<file path="src/rtl/bus_arbiter.sv">
// Round-robin bus arbiter: one-hot registered grant held until release, a fixed
// turnaround gap between owners, and optional preemption of long-held grants.
module bus_arbiter #(
  parameter int N           = 4,
  parameter int TURN_CYCLES = 1,
  parameter int MAX_HOLD    = 16
) (
  input  logic                 clk,
  input  logic                 nclr,
  input  logic [N-1:0]         req,
  output logic [N-1:0]         gnt,
  output logic [$clog2(N)-1:0] owner,
  output logic                 busy,
  output logic                 preempt
);

  localparam int              OW        = $clog2(N);
  localparam logic [7:0]      HOLD_MAX  = 8'(MAX_HOLD);
  localparam logic [2:0]      TURN_LOAD = 3'(TURN_CYCLES);
  localparam logic [OW-1:0]   OWNER_RST = OW'(N - 1);

  typedef enum logic [1:0] {IDLE, GRANT, TURN} state_e;

  state_e        state_q, state_d;
  logic [N-1:0]  gnt_q, gnt_d;
  logic [OW-1:0] owner_q, owner_d;
  logic          busy_q, busy_d;
  logic          preempt_q, preempt_d;
  logic [7:0]    hold_q, hold_d;
  logic [2:0]    turn_q, turn_d;

  int            scan_sum;
  logic [OW-1:0] scan_idx;
  logic [OW-1:0] win_idx;
  logic          win_vld;
  logic [N-1:0]  win_oh;
  logic [N-1:0]  owner_oh;

  // Winner: first set req bit scanning upward from owner+1, wrapping modulo N.
  always_comb begin
    scan_sum = 0;
    scan_idx = '0;
    win_vld  = 1'b0;
    win_idx  = owner_q;
    for (int i = 1; i <= N; i++) begin
      scan_sum = (int'(owner_q) + i) % N;
      scan_idx = OW'(scan_sum);
      if (!win_vld && req[scan_idx]) begin
        win_vld = 1'b1;
        win_idx = scan_idx;
      end
    end
    win_oh            = '0;
    win_oh[win_idx]   = 1'b1;
    owner_oh          = '0;
    owner_oh[owner_q] = 1'b1;
  end

  always_comb begin
    state_d   = state_q;
    gnt_d     = gnt_q;
    owner_d   = owner_q;
    preempt_d = 1'b0;
    hold_d    = hold_q;
    turn_d    = turn_q;
    case (state_q)
      IDLE: begin
        if (win_vld) begin
          state_d = GRANT;
          gnt_d   = win_oh;
          owner_d = win_idx;
          hold_d  = '0;
        end
      end
      GRANT: begin
        if (!req[owner_q]) begin
          state_d = TURN;
          gnt_d   = '0;
          turn_d  = TURN_LOAD;
        end else if ((MAX_HOLD != 0) && (hold_q == HOLD_MAX) && (|(req & ~owner_oh))) begin
          state_d   = TURN;
          gnt_d     = '0;
          preempt_d = 1'b1;
          turn_d    = TURN_LOAD;
        end else if (hold_q != HOLD_MAX) begin
          hold_d = hold_q + 8'd1;
        end
      end
      TURN: begin
        turn_d = turn_q - 3'd1;
        // Requests are only looked at on the final turnaround edge.
        if (turn_q == 3'd1) begin
          if (win_vld) begin
            state_d = GRANT;
            gnt_d   = win_oh;
            owner_d = win_idx;
            hold_d  = '0;
          end else begin
            state_d = IDLE;
          end
        end
      end
      default: begin
        state_d = IDLE;
        gnt_d   = '0;
      end
    endcase
    busy_d = |gnt_d;
  end

  always_ff @(posedge clk or negedge nclr) begin
    if (!nclr) begin
      state_q   <= IDLE;
      gnt_q     <= '0;
      owner_q   <= OWNER_RST;
      busy_q    <= 1'b0;
      preempt_q <= 1'b0;
      hold_q    <= '0;
      turn_q    <= '0;
    end else begin
      state_q   <= state_d;
      gnt_q     <= gnt_d;
      owner_q   <= owner_d;
      busy_q    <= busy_d;
      preempt_q <= preempt_d;
      hold_q    <= hold_d;
      turn_q    <= turn_d;
    end
  end

  assign gnt     = gnt_q;
  assign owner   = owner_q;
  assign busy    = busy_q;
  assign preempt = preempt_q;

endmodule

</file>
<file path="config.mk">
export PLATFORM = ihp-sg13g2
export DESIGN_NAME = bus_arbiter
export DESIGN_NICKNAME = d
export VERILOG_FILES = /design/src/rtl/bus_arbiter.sv
export SDC_FILE = /design/constraint.sdc
export NUM_CORES = 1
export LEC_CHECK = 0
export BUFFER_PORTS_ARGS = -buffer_cell sg13g2_buf_4
export CAP_MARGIN = 5
export CORE_UTILIZATION = 58
export CTS_CLUSTER_DIAMETER = 200
export DETAILED_ROUTE_END_ITERATION = 10
export PLACE_DENSITY = 0.8
export RECOVER_POWER = 100
export SLEW_MARGIN = 20
export SYNTH_ARGS = -nofsm -noshare
export SYNTH_HDL_FRONTEND = slang
export SYNTH_SLANG_ARGS = --single-unit
</file>
<file path="constraint.sdc">
create_clock -name clk -period 1.3 [get_ports clk]
set_input_delay 0.195 -clock clk [delete_from_list [all_inputs] [get_ports clk]]
set_output_delay 0.195 -clock clk [all_outputs]
set_load 0.02 [all_outputs]
</file>
Word level (Yosys, flattened, before mapping)
Cells that the tools add are included.
{"block": "totals", "register_bits": 21, "inputBits": 6, "output_inout_bits": 8, "elab_cells": 101}
{"block": "classes", "n_addsub": 6, "n_lt_le_gt_ge": 8, "n_eq_ne": 11, "muxes": 48, "bitwise": 2, "n_reduce_logical": 19}
{"cell": "8-bit 2-to-1 mux", "count": 5}
{"cell": "8-bit case mux with 3 select lines", "count": 1}
{"cell": "2-bit 2-to-1 mux", "count": 10}
{"cell": "2-bit by 3-bit < comparator with 1-bit output (second input constant)", "count": 6}
{"cell": "4-bit 2-to-1 mux", "count": 4}
{"cell": "1-bit 2-to-1 mux", "count": 15}
{"cell": "4-bit case mux with 3 select lines", "count": 1}
{"cell": "1-bit binary-select mux with 2-bit select", "count": 5}
{"cell": "2-bit != test (second input constant)", "count": 5}
{"cell": "8-bit by 1-bit adder with 8-bit output (second input constant)", "count": 1}
{"cell": "8-bit by 5-bit == test with 1-bit output (second input constant)", "count": 1}
{"cell": "8-bit by 5-bit != test with 1-bit output (second input constant)", "count": 1}
{"cell": "4-bit OR reduction", "count": 2}
{"cell": "1-bit logical AND", "count": 6}
{"cell": "3-bit 2-to-1 mux", "count": 2}
{"cell": "2-bit case mux with 3 select lines", "count": 1}
{"cell": "3-bit case mux with 2 select lines", "count": 1}
{"cell": "5-bit AND reduction", "count": 1}
{"cell": "2-bit by 1-bit adder with 2-bit output (second input constant)", "count": 2}
{"cell": "2-bit adder (second input constant)", "count": 2}
{"cell": "4-bit bitwise AND", "count": 1}
{"cell": "1-bit demux with 2-bit select", "count": 2}
{"cell": "2-bit by 1-bit >= comparator with 1-bit output (second input constant)", "count": 2}
{"cell": "4-bit inverter", "count": 1}
{"cell": "12 further kinds", "count": 16}

Longest topological paths before layout
Gate-level depths: netlist of run 1.
{"block": "logic_depth", "depth_word": 21, "depth_mapped": 8, "ltp_nobuf": 6}

Worst setup path after synthesis of run 1
Ideal clock, no wire load.
{"block": "synth_timing", "path_kind": "register -> register", "start": "register owner_q[1], in the netlist owner[1]", "end": "register busy_q, in the netlist busy", "setup_time_ns": 0.125, "arrival_ns": 1.023, "required_time_ns": 1.175, "path_slack_ns": 0.152, "stages_incl_launch_ff": 8, "n_path_buf": 2, "synth_period_minus_slack_ns": 1.148, "path_cell_list": "dfrbpq_1 -> buf_2 -> mux2_1 -> a221oi_1 -> buf_1 -> mux2_1 -> o21ai_1 -> o21ai_1"}
{"block": "synth_between", "elab_chain_cells": 21, "elab_cells_between_ends": 48, "classes_between": "add/sub (4); order compare (4); mux (27); bitwise (2); reduce/logical (11)"}
{"item": "from (decl)", "line_no": "26", "rtl": "logic [OW-1:0] owner_q, owner_d;"}
{"item": "from (signal assigned)", "line_no": "123", "rtl": "owner_q <= owner_d;"}
{"item": "2-bit by 1-bit adder with 2-bit output", "line_no": "46", "rtl": "scan_sum = (int'(owner_q) + i) % N;"}
{"item": "1-bit binary-select mux with 2-bit select", "line_no": "48", "rtl": "if (!win_vld && req[scan_idx]) begin"}
{"item": "1-bit 2-to-1 mux (implied by the code)", "line_no": "48"}
{"item": "1-bit 2-to-1 mux", "line_no": "48"}
{"item": "1-bit zero test", "line_no": "48"}
{"item": "1-bit logical AND", "line_no": "48"}
{"item": "1-bit 2-to-1 mux", "line_no": "48"}
{"item": "1-bit zero test", "line_no": "48"}
{"item": "[... 6 more ...]"}
{"item": "1-bit logical AND (implied by the code)", "line_no": "54", "rtl": "win_oh[win_idx] = 1'b1;"}
{"item": "1-bit 2-to-1 mux (implied by the code)", "line_no": "54"}
{"item": "1-bit demux with 2-bit select", "line_no": "54"}
{"item": "4-bit 2-to-1 mux", "line_no": "68, 93"}
{"item": "4-bit 2-to-1 mux", "line_no": "92", "rtl": "if (turn_q == 3'd1) begin"}
{"item": "4-bit case mux with 3 select lines *", "line_no": "66", "rtl": "case (state_q)"}
{"item": "4-bit OR reduction *", "line_no": "108", "rtl": "busy_d = |gnt_d;"}
{"item": "net busy_d", "line_no": "27", "rtl": "logic busy_q, busy_d;"}
{"item": "to (signal assigned)", "line_no": "124", "rtl": "busy_q <= busy_d;"}
{"item": "to (decl)", "line_no": "27"}
The timed path passes the listed nets; every way through them passes the cells marked *. The select of a mux whose other input is x is not followed.
A chain may end at the register's enable or synchronous reset.

Final worst setup path of run 1
{"block": "layout_timing", "start": "register hold_q[2]", "end": "register turn_q[1]"}
{"block": "layout_between", "elab_chain_cells": 4}
{"item": "from (decl)", "line_no": "29", "rtl": "logic [7:0] hold_q, hold_d;"}
{"item": "from (signal assigned)", "line_no": "126", "rtl": "hold_q <= hold_d;"}
{"item": "8-bit by 5-bit == test with 1-bit output", "line_no": "80", "rtl": "end else if ((MAX_HOLD != 0) && (hold_q == HOLD_MAX) && (|(req & ~owner_oh))) begin"}
{"item": "1-bit logical AND", "line_no": "80"}
{"item": "3-bit != test (no source line)"}
{"item": "2-bit AND reduction (no source line)"}
{"item": "to (signal assigned)", "line_no": "127", "rtl": "turn_q <= turn_d;"}
{"item": "to (decl)", "line_no": "30", "rtl": "logic [2:0] turn_q, turn_d;"}
Every way passes these cells.

==> results.py, run 1 <==
metrics = {
    "status": {
        "status": "finished, final reports clean",
    },
    "yosys": {
        "yosysTopAreaCellShare_pct": 44.19,
        "syn_area_per_cell_sq_um": 16.05,
        "yosysMostFrequentCell": "dfrbpq_1",
        "yosys.area.top_type": "dfrbpq_1",
        "syn_inst": 145,
        "synth_flop_cell": "dfrbpq_1",
        "synthTopCellsByArea": "dfrbpq_1 44%, o21ai_1 5.5%, a21oi_1 3.9%, nor4_1 3.7%, xnor2_1 3.7%",
        "yosys-top-cells-count": "21 x dfrbpq_1, 14 x o21ai_1, 12 x inv_1",
        "netlist-cell-type-count": 33,
        "synth_seq_area_share_pct": 44.19,
        "yosysWarnings": 1,
        "synth.net_count": 151,
        "ys_ff_latch": 21,
        "synth_area_sq_um": 2328,
    },
    "clock_tree": {
        "clock_path_buffers": 2,
        "cts_max_level": 2,
        "clock_latency_ns": 0.20,
        "cts-buffers-inserted": 5,
        "path_clk_slew_ns": 0.07,
        "clock_sinks": 21,
        "cts_tree": "built",
        "cts-hold-fix-buffers": 0,
        "clock-root-buffer": "buf_2",
    },
    "placed_design": {
        "place_congestion": 0.5093,
        "place_inst": 164,
        "io_buffers": 13,
        "dp_hpwl_mm": 2.961,
        "pre_cts_ws_ns": 0.02195,
    },
    "power": {
        "vdd_drop_max_uv": 9267,
        "pwr-share-comb_pct": 40.1,
        "power_leakage_nw": 88.76,
        "p_int_mw": 1.655,
        "p_sw_mw": 0.8453,
        "seqPwrFrac_pct": 50.7,
        "p_per_area_nw_per_um2": 972.4,
        "p_clk_share_pct": 9.2,
        "switching_share_pct": 33.81,
        "power_mw": 2.500,
    },
    "finish": {
        "area_delta_synth_final_pct": 10.44,
        "drive_gt1_share_pct": 14.20,
        "nets": 181,
        "stdcell_count": 176,
        "fillers": 190,
        "antenna_cells": 0,
        "post-route-util_pct": 67.61,
    },
    "worst_setup_path": {
        "crit_path_start_kind": "flop",
        "worstSetupPathType": "reg -> reg",
        "critPathSlowestCell": "dfrbpq_1",
        "critPathTopFamily": "simple AND/OR/NAND/NOR gates",
        "path_buf_inv": 2,
        "slowest_delay_ns": 0.23,
        "cp_data_arrival_time_ns": 1.29,
        "crit_chain": "nor4_2, nand4_1, buf_2, nor4_2, nor2_2, buf_1, o21ai_1, a22oi_1",
        "crit_fanout": 6,
        "crit_top_cell": "nor4_2",
        "cp-end-kind": "flop",
        "required_ns": 1.38,
    },
    "detailed_routing": {
        "drtAntennaViolNets": 0,
        "route.detailed.drc": 0,
        "routed_wl_mm": 3.979,
        "drt-metal2-wl_mm": 2.093,
        "vias_per_cell": 6.642,
        "num_vias": 1169,
        "metal4WireLength_microns": 185,
        "metal3_length_mm": 1.701,
        "routedWlPerCell_microns": 22.61,
        "dr.pass1.iters": 4,
        "drt_iter0_drc": 66,
    },
    "timing": {
        "layout_setup_ws_ns": 0.09197,
        "hold_viol": 0,
        "skew_ns": 0.003653,
        "tightest_slew_ns": 0.2583,
        "finalSetupViolations": 0,
        "min_period_ns": 1.208,
        "max_slew_margin_pct": 89.70,
        "slew_violations": 0,
        "timing.fmax_mhz": 827.8,
        "hold_ws_ns": 0.3028,
        "finalCritPeriodShare_pct": 92.93,
        "drv_fanout": 0,
    },
    "hold_path": {
        "min_path_type": "in -> async",
    },
    "die": {
        "fp.dieH_microns": 98.35,
        "fp-row-count": 16,
        "initial_core_util_pct": 61.21,
        "tapCellCount": 0,
        "ios": 14,
        "die_w_microns": 98.35,
        "die_area_sq_um": 9673,
        "core_area_sq_um": 3803,
    },
    "job": {
        "maxCapViolCount": 0,
    },
    "global_route": {
        "grt_max_degree": 9,
        "grt_pass1_vias": 1155,
        "track_usage_pct": 6.203,
        "globalRoute.totalOverflow": 0,
        "grt_pass1_wl_mm": 6.667,
        "antenna_found_initial": 0,
    },
}
-- cell families (layout without fill, tap and decap cells) --
| kind of cell | count (synthesis) | count (layout) | synth area share, % |
|---|---|---|---|
| flip-flops | 21 | 21 | 44.19 |
| buffers and inverters | 17 | 48 | 6.859 |
| XOR/XNOR | 6 | 6 | 3.741 |
| multiplexers | 5 | 5 | 4.755 |
| AND/OR/NAND/NOR | 63 | 63 | 25.88 |
| AO/OA/AOI/OAI | 33 | 33 | 14.57 |
-- state kept, by name, indices dropped and copies added (netlist names) --
signal   cells
busy         1
gnt          4
hold_q       8
owner        2
preempt      1
state_q      2
turn_q       3
-- final cells by class --
class	instances	area [sq um]	share of cell area (%)
clock inverter	3	16.33	0.6351
timing repair buffer	28	250.4	9.739
multi-input combinational	107	1158	45.02
clock buffer	5	45.36	1.764
sequential	21	1036	40.30
inverter	12	65.32	2.541
-- placed cells by master (no fill, tap or decap), types with 7 or more instances in the layout --
| cell type | Yosys | routed |
|---|---|---|
| buf_2 | 2 | 7 |
| buf_1 | 1 | 20 |
| a21oi_1 | 10 | 10 |
| o21ai_1 | 14 | 14 |
| inv_1 | 12 | 15 |
| nand2_1 | 11 | 11 |
| nor4_1 | 8 | 7 |
| nor2_1 | 11 | 11 |
| dfrbpq_1 | 21 | 17 |
-- final timing paths --
check	startpoint	end	slack (ns)	depth (start not counted)
setup / recovery	hold_q[2]	turn_q[1]	0.09	8
hold / removal	nclr	hold_q[4]	0.30	1
setup reg to reg	hold_q[2]	turn_q[1]	0.09	8
hold reg to reg	gnt[3]	gnt[3]	0.31	2
max in group asynchronous	nclr	state_q[1]	0.69	2
min in group clk	gnt[3]	gnt[3]	0.31	2
-- timing repair --
item / in CTS / in global routing
resized for setup: 0 / 6
setup buffers: 0 / 4
setup endpoints to repair: 0 / 13
-- routing by layer --
layer	vias up	global-route usage [%]	part of all wire [%]
Metal1	593	-	-
Metal2	530	16.70	53
Metal3	46	9.091	43
Metal4	0	0	4.6
Metal5	-	0	0
-- stage by stage --
step           instance area, sq um  setup TNS, ns
3_3_place_gp                   2502              0
4_1_cts                        2564              0
2_1_floorplan                  2328              0
5_1_grt                        2571       -0.01925
3_5_place_dp                   2502              0
6_report                       2571              0
-- power groups by stage --
stage	clock network, mW	logic (mW)	registers [mW]
CTS	0.234	1.01	1.26
detailed placement	0	1.00	1.27
global placement	0	0.976	1.27
finish	0.229	1.00	1.27
floorplan	0	0.785	1.27
global route	0.265	1.12	1.28
Note: power is estimated with default switching activity, not from simulation.
==> run 2: changes to the inputs <==
--- a/config.mk
+++ b/config.mk
@@ -5,12 +5,13 @@
 export SDC_FILE = /design/constraint.sdc
 export NUM_CORES = 1
 export LEC_CHECK = 0
-export BUFFER_PORTS_ARGS = -buffer_cell sg13g2_buf_4
 export CAP_MARGIN = 5
-export CORE_UTILIZATION = 58
+export CORE_AREA = 18 18 81 84
 export CTS_CLUSTER_DIAMETER = 200
 export DETAILED_ROUTE_END_ITERATION = 10
-export PLACE_DENSITY = 0.8
+export DIE_AREA = 0 0 99 102
+export DONT_BUFFER_PORTS = 1
+export PLACE_DENSITY = 0.78
 export RECOVER_POWER = 100
 export SLEW_MARGIN = 20
 export SYNTH_ARGS = -nofsm -noshare
==> results.py, run 2 (same netlist as run 1, synthesis figures left out) <==
metrics = {
    "worst_setup_path": {
        "critPathSlowestCell": "dfrbpq_1",
        "crit_chain": "nor4_2, nand4_1, buf_2, nor4_2, nor2_2, o21ai_1, a21o_1",
        "slowest_delay_ns": 0.23,
        "cp_data_arrival_time_ns": 1.31,
        "crit_path_start_kind": "flop",
        "critPathTopFamily": "simple AND/OR/NAND/NOR gates",
        "cp-end-kind": "flop",
        "required_ns": 1.39,
        "r2r_slack_ns": 0.08,
        "worstSetupPathType": "reg -> reg",
        "path_buf_inv": 1,
        "crit_top_cell": "nor4_2",
        "crit_fanout": 6,
    },
    "detailed_routing": {
        "routedWlPerCell_microns": 22.69,
        "drt_iter0_drc": 64,
        "dr.pass1.iters": 4,
        "num_vias": 1139,
        "metal4WireLength_microns": 212,
        "drtAntennaViolNets": 0,
        "metal3_length_mm": 1.577,
        "vias_per_cell": 6.820,
        "drt-metal2-wl_mm": 2.000,
        "route.detailed.drc": 0,
        "routed_wl_mm": 3.790,
    },
    "power": {
        "p_per_area_nw_per_um2": 995.6,
        "power_mw": 2.448,
        "p_sw_mw": 0.8289,
        "p_int_mw": 1.619,
        "switching_share_pct": 33.86,
        "seqPwrFrac_pct": 53.1,
        "vdd_drop_max_uv": 13030,
        "p_clk_share_pct": 9.2,
        "pwr-share-comb_pct": 37.6,
        "power_leakage_nw": 105.7,
    },
    "finish": {
        "nets": 172,
        "antenna_cells": 0,
        "stdcell_count": 167,
        "mostFrequentLayoutCells": "20 x dfrbpq_1, 16 x buf_1, 14 x inv_1, 14 x o21ai_1",
        "drive_gt1_share_pct": 10.78,
        "post-route-util_pct": 61.31,
        "final_common_cell": "dfrbpq_1",
        "largest_register_ffs": 8,
        "top_register": "hold_q",
        "area_delta_synth_final_pct": 5.612,
    },
    "timing": {
        "slew_violations": 0,
        "timing.fmax_mhz": 819.9,
        "hold_viol": 0,
        "tightest_slew_ns": 0.2542,
        "skew_ns": 0.007477,
        "hold_ws_ns": 0.08961,
        "min_period_ns": 1.220,
        "finalCritPeriodShare_pct": 93.82,
        "fin_setup_tns_ns": 0,
        "finalSetupViolations": 0,
        "drv_fanout": 0,
        "max_slew_margin_pct": 89.86,
    },
    "clock_tree": {
        "clock_path_buffers": 2,
        "path_clk_slew_ns": 0.07,
        "cts_tree": "built",
        "clock_latency_ns": 0.20,
        "cts-buffers-inserted": 5,
        "cts_max_level": 2,
        "clock-root-buffer": "buf_2",
        "clock_sinks": 21,
    },
    "global_route": {
        "grt_max_degree": 22,
        "track_usage_pct": 5.684,
        "grt_pass1_wl_mm": 6.350,
        "grt_pass1_vias": 1068,
        "antenna_found_initial": 0,
        "globalRoute.totalOverflow": 0,
    },
    "die": {
        "initial_core_util_pct": 58.05,
        "tapCellCount": 0,
        "die_w_microns": 99,
        "ios": 14,
        "fp.dieH_microns": 102,
        "fp-row-count": 17,
        "core_area_sq_um": 4010,
        "die_area_sq_um": 10100,
    },
    "placed_design": {
        "io_buffers": 0,
        "dp_hpwl_mm": 2.806,
        "place_inst": 151,
        "place_congestion": 0.5139,
    },
    "hold_path": {
        "min_path_type": "in -> async",
    },
    "status": {
        "status": "finished, final reports clean",
    },
    "job": {
        "maxCapViolCount": 0,
    },
}
-- run 2: cell types whose count changed in the layout (fill, tap and decap cells not counted), sizes merged --
cell  delta
buf      -9
-- run 2: worst paths after layout --
kind / cells after the start / from / end
worst max-delay path: 7 / hold_q[0] / turn_q[0]
worst min-delay path: 0 / nclr / gnt[1]
worst max register to register: 7 / hold_q[0] / turn_q[0]
worst min register to register: 2 / hold_q[7] / hold_q[7]
max in group asynchronous: 0 / nclr / owner[0]
min in group clk: 5 / req[2] / owner[0]
-- run 2: metal layers --
metal	vias up	part of all wire, %	GRT usage, %
Metal2	518	53	14.72
Metal3	48	42	8.398
Metal1	573	-	-
Metal5	-	0	0
Metal4	0	5.6	0.2821
-- run 2: metrics by stage --
stage | setup slack (ns) | cell area, sq um
floorplan | 0.1521 | 2328
global placement | 0.09647 | 2313
detailed placement | 0.01747 | 2313
CTS | 0.01284 | 2375
global route | -0.007164 | 2459
finish | 0.08040 | 2459
-- run 2: layout make-up --
type	count	area, sq um
fill	215	1551
multi-input combinational	107	1156
sequential	21	1031
timing repair buffer	19	143.3
inverter	12	67.13
clock buffer	5	45.36
clock inverter	3	16.33
-- run 2: power by group through the flow --
stage,logic [mW],registers (mW),clock network (mW)
final,0.921,1.30,0.226
after CTS,0.870,1.30,0.231
after floorplan,0.785,1.27,0
after detailed placement,0.863,1.32,0
after global routing,1.02,1.32,0.261
after global placement,0.837,1.31,0
-- run 2: timing repair --
item	CTS	global route
setup buffers	0	8
hold buffers	0	0
resized for setup	0	4
endpoints found under the setup margin	0	13
==> run 3: changes to the inputs <==
--- a/config.mk
+++ b/config.mk
@@ -6,13 +6,12 @@
 export NUM_CORES = 1
 export LEC_CHECK = 0
 export CAP_MARGIN = 5
-export CORE_AREA = 18 18 81 84
+export CORE_UTILIZATION = 40
 export CTS_CLUSTER_DIAMETER = 200
 export DETAILED_ROUTE_END_ITERATION = 10
-export DIE_AREA = 0 0 99 102
 export DONT_BUFFER_PORTS = 1
-export PLACE_DENSITY = 0.78
 export RECOVER_POWER = 100
+export SKIP_CTS_REPAIR_TIMING = 1
 export SLEW_MARGIN = 20
 export SYNTH_ARGS = -nofsm -noshare
 export SYNTH_HDL_FRONTEND = slang
==> results.py, run 3 (same netlist as run 1, synthesis figures left out) <==
metrics = {
    "timing": {
        "tightest_slew_ns": 0.2466,
        "finalSetupViolations": 0,
        "slew_violations": 0,
        "skew_ns": 0.004540,
        "drv_fanout": 0,
        "hold_ws_ns": 0.1015,
        "hold_viol": 0,
        "max_slew_margin_pct": 90.17,
        "finalCritPeriodShare_pct": 94.31,
        "timing.fmax_mhz": 815.7,
        "min_period_ns": 1.226,
        "rsz0062_at_grt": "yes",
    },
    "finish": {
        "drive_gt1_share_pct": 11.38,
        "design_area_sq_um": 2489,
        "antenna_cells": 0,
        "mostFrequentLayoutCells": "19 x buf_1, 16 x dfrbpq_1, 15 x inv_1",
        "final_common_cell": "buf_1",
        "area_delta_synth_final_pct": 6.937,
        "largest_register_ffs": 8,
        "top_register": "hold_q",
        "nets": 172,
    },
    "detailed_routing": {
        "drt_iter0_drc": 96,
        "vias_per_cell": 6.749,
        "metal3_length_mm": 1.699,
        "metal4WireLength_microns": 117,
        "routed_wl_mm": 3.942,
        "drtAntennaViolNets": 0,
        "dr.pass1.iters": 4,
        "route.detailed.drc": 0,
        "num_vias": 1127,
        "drt-metal2-wl_mm": 2.125,
        "highest_layer": "Metal4",
        "routedWlPerCell_microns": 23.60,
    },
    "die": {
        "die_w_microns": 111.3,
        "die_area_sq_um": 12380,
        "tapCellCount": 0,
        "fp-row-count": 19,
        "core_area_sq_um": 5447,
        "initial_core_util_pct": 42.74,
        "fp.dieH_microns": 111.3,
        "ios": 14,
    },
    "status": {
        "status": "finished, final reports clean",
    },
    "global_route": {
        "grt_pass1_vias": 1095,
        "grt_pass1_wl_mm": 6.717,
        "track_usage_pct": 4.777,
        "antenna_found_initial": 0,
        "globalRoute.totalOverflow": 0,
        "grt_max_degree": 22,
    },
    "placed_design": {
        "io_buffers": 0,
        "place_congestion": 0.4966,
        "dp_hpwl_mm": 2.964,
        "dpl-instance-area_sq_um": 2321,
    },
    "worst_setup_path": {
        "crit_chain": "nand2b_2, o21ai_1, nand4_1, nor4_1, xnor2_1, nor2_1",
        "cp_data_arrival_time_ns": 1.30,
        "crit_fanout": 5,
        "worstSetupPathType": "reg -> reg",
        "cp-end-kind": "flop",
        "timing.rr.end": "hold_q[6]",
        "reg2reg_depth": 6,
        "path_buf_inv": 0,
        "required_ns": 1.37,
        "rr_startpoint": "turn_q[1]",
        "r2r_slack_ns": 0.07,
        "critPathSlowestCell": "nor4_1",
        "slowest_delay_ns": 0.24,
        "critPathTopFamily": "simple AND/OR/NAND/NOR gates",
        "crit_path_start_kind": "flop",
    },
    "power": {
        "seqPwrFrac_pct": 52.0,
        "switching_share_pct": 32.96,
        "power_leakage_nw": 194.8,
        "p_int_mw": 1.703,
        "vdd_drop_max_uv": 10690,
        "p_clk_share_pct": 11.7,
        "p_sw_mw": 0.8375,
        "pwr-share-comb_pct": 36.3,
        "p_per_area_nw_per_um2": 1021,
    },
    "hold_path": {
        "min_path_type": "in -> async",
    },
    "clock_tree": {
        "path_clk_slew_ns": 0.05,
        "cts-buffers-inserted": 5,
        "clock-root-buffer": "buf_4",
        "clock_latency_ns": 0.19,
        "clock_sinks": 21,
        "cts_tree": "built",
        "cts_max_level": 2,
        "clock_path_buffers": 2,
    },
    "job": {
        "maxCapViolCount": 0,
    },
}
[run 3: cell count changes in the layout (fill, tap and decap cells not counted), moves of 3 or more]
cell,change
dfrbpq_2,+4
buf_2,-8
buf_1,+3
dfrbpq_1,-4
buf_4,+5
[run 3: power by group through the flow]
stage / combinational, mW / clock, mW / sequential, mW
after floorplan: 0.785 / 0 / 1.27
after CTS: 0.875 / 0.303 / 1.31
after detailed placement: 0.868 / 0 / 1.32
final: 0.922 / 0.297 / 1.32
after global routing: 1.04 / 0.330 / 1.34
after global placement: 0.845 / 0 / 1.31
[run 3: layer usage]
layer	GRT usage (%)	vias to the layer above
Metal2	12.21	526
Metal5	0	-
Metal3	7.481	24
Metal1	-	577
Metal4	0	0
[run 3: worst max-delay path by stage]
stage | end | cells past startpoint | start
finish | hold_q[6] | 6 | turn_q[1]
global route | busy | 7 | hold_q[2]
CTS | turn_q[0] | 6 | hold_q[0]
detailed placement | turn_q[0] | 6 | hold_q[0]
global placement | turn_q[0] | 6 | hold_q[0]
floorplan | busy | 7 | owner[1]
[run 3: layout make-up]
type | instances | area, sq um
Fill cell | 327 | 2957
Multi-Input combinational cell | 107 | 1159
Sequential cell | 21 | 1038
Timing Repair Buffer | 19 | 137.9
Clock buffer | 5 | 72.58
Inverter | 12 | 65.32
Clock inverter | 3 | 16.33
[run 3: per-stage QoR]
stage | worst slack (ns) | utilization [%] | setup TNS (ns) | std cells | power [mW]
6_report | 0.07400 | 45.70 | 0 | 167 | 2.541
3_3_place_gp | 0.03385 | 42.60 | 0 | 152 | 2.159
4_1_cts | -0.009090 | 44.24 | -0.009090 | 160 | 2.491
3_5_place_dp | 0.009039 | 42.60 | 0 | 152 | 2.190
2_1_floorplan | 0.1521 | - | 0 | 145 | 2.058
5_1_grt | -0.02403 | 45.70 | -0.05764 | 167 | 2.714
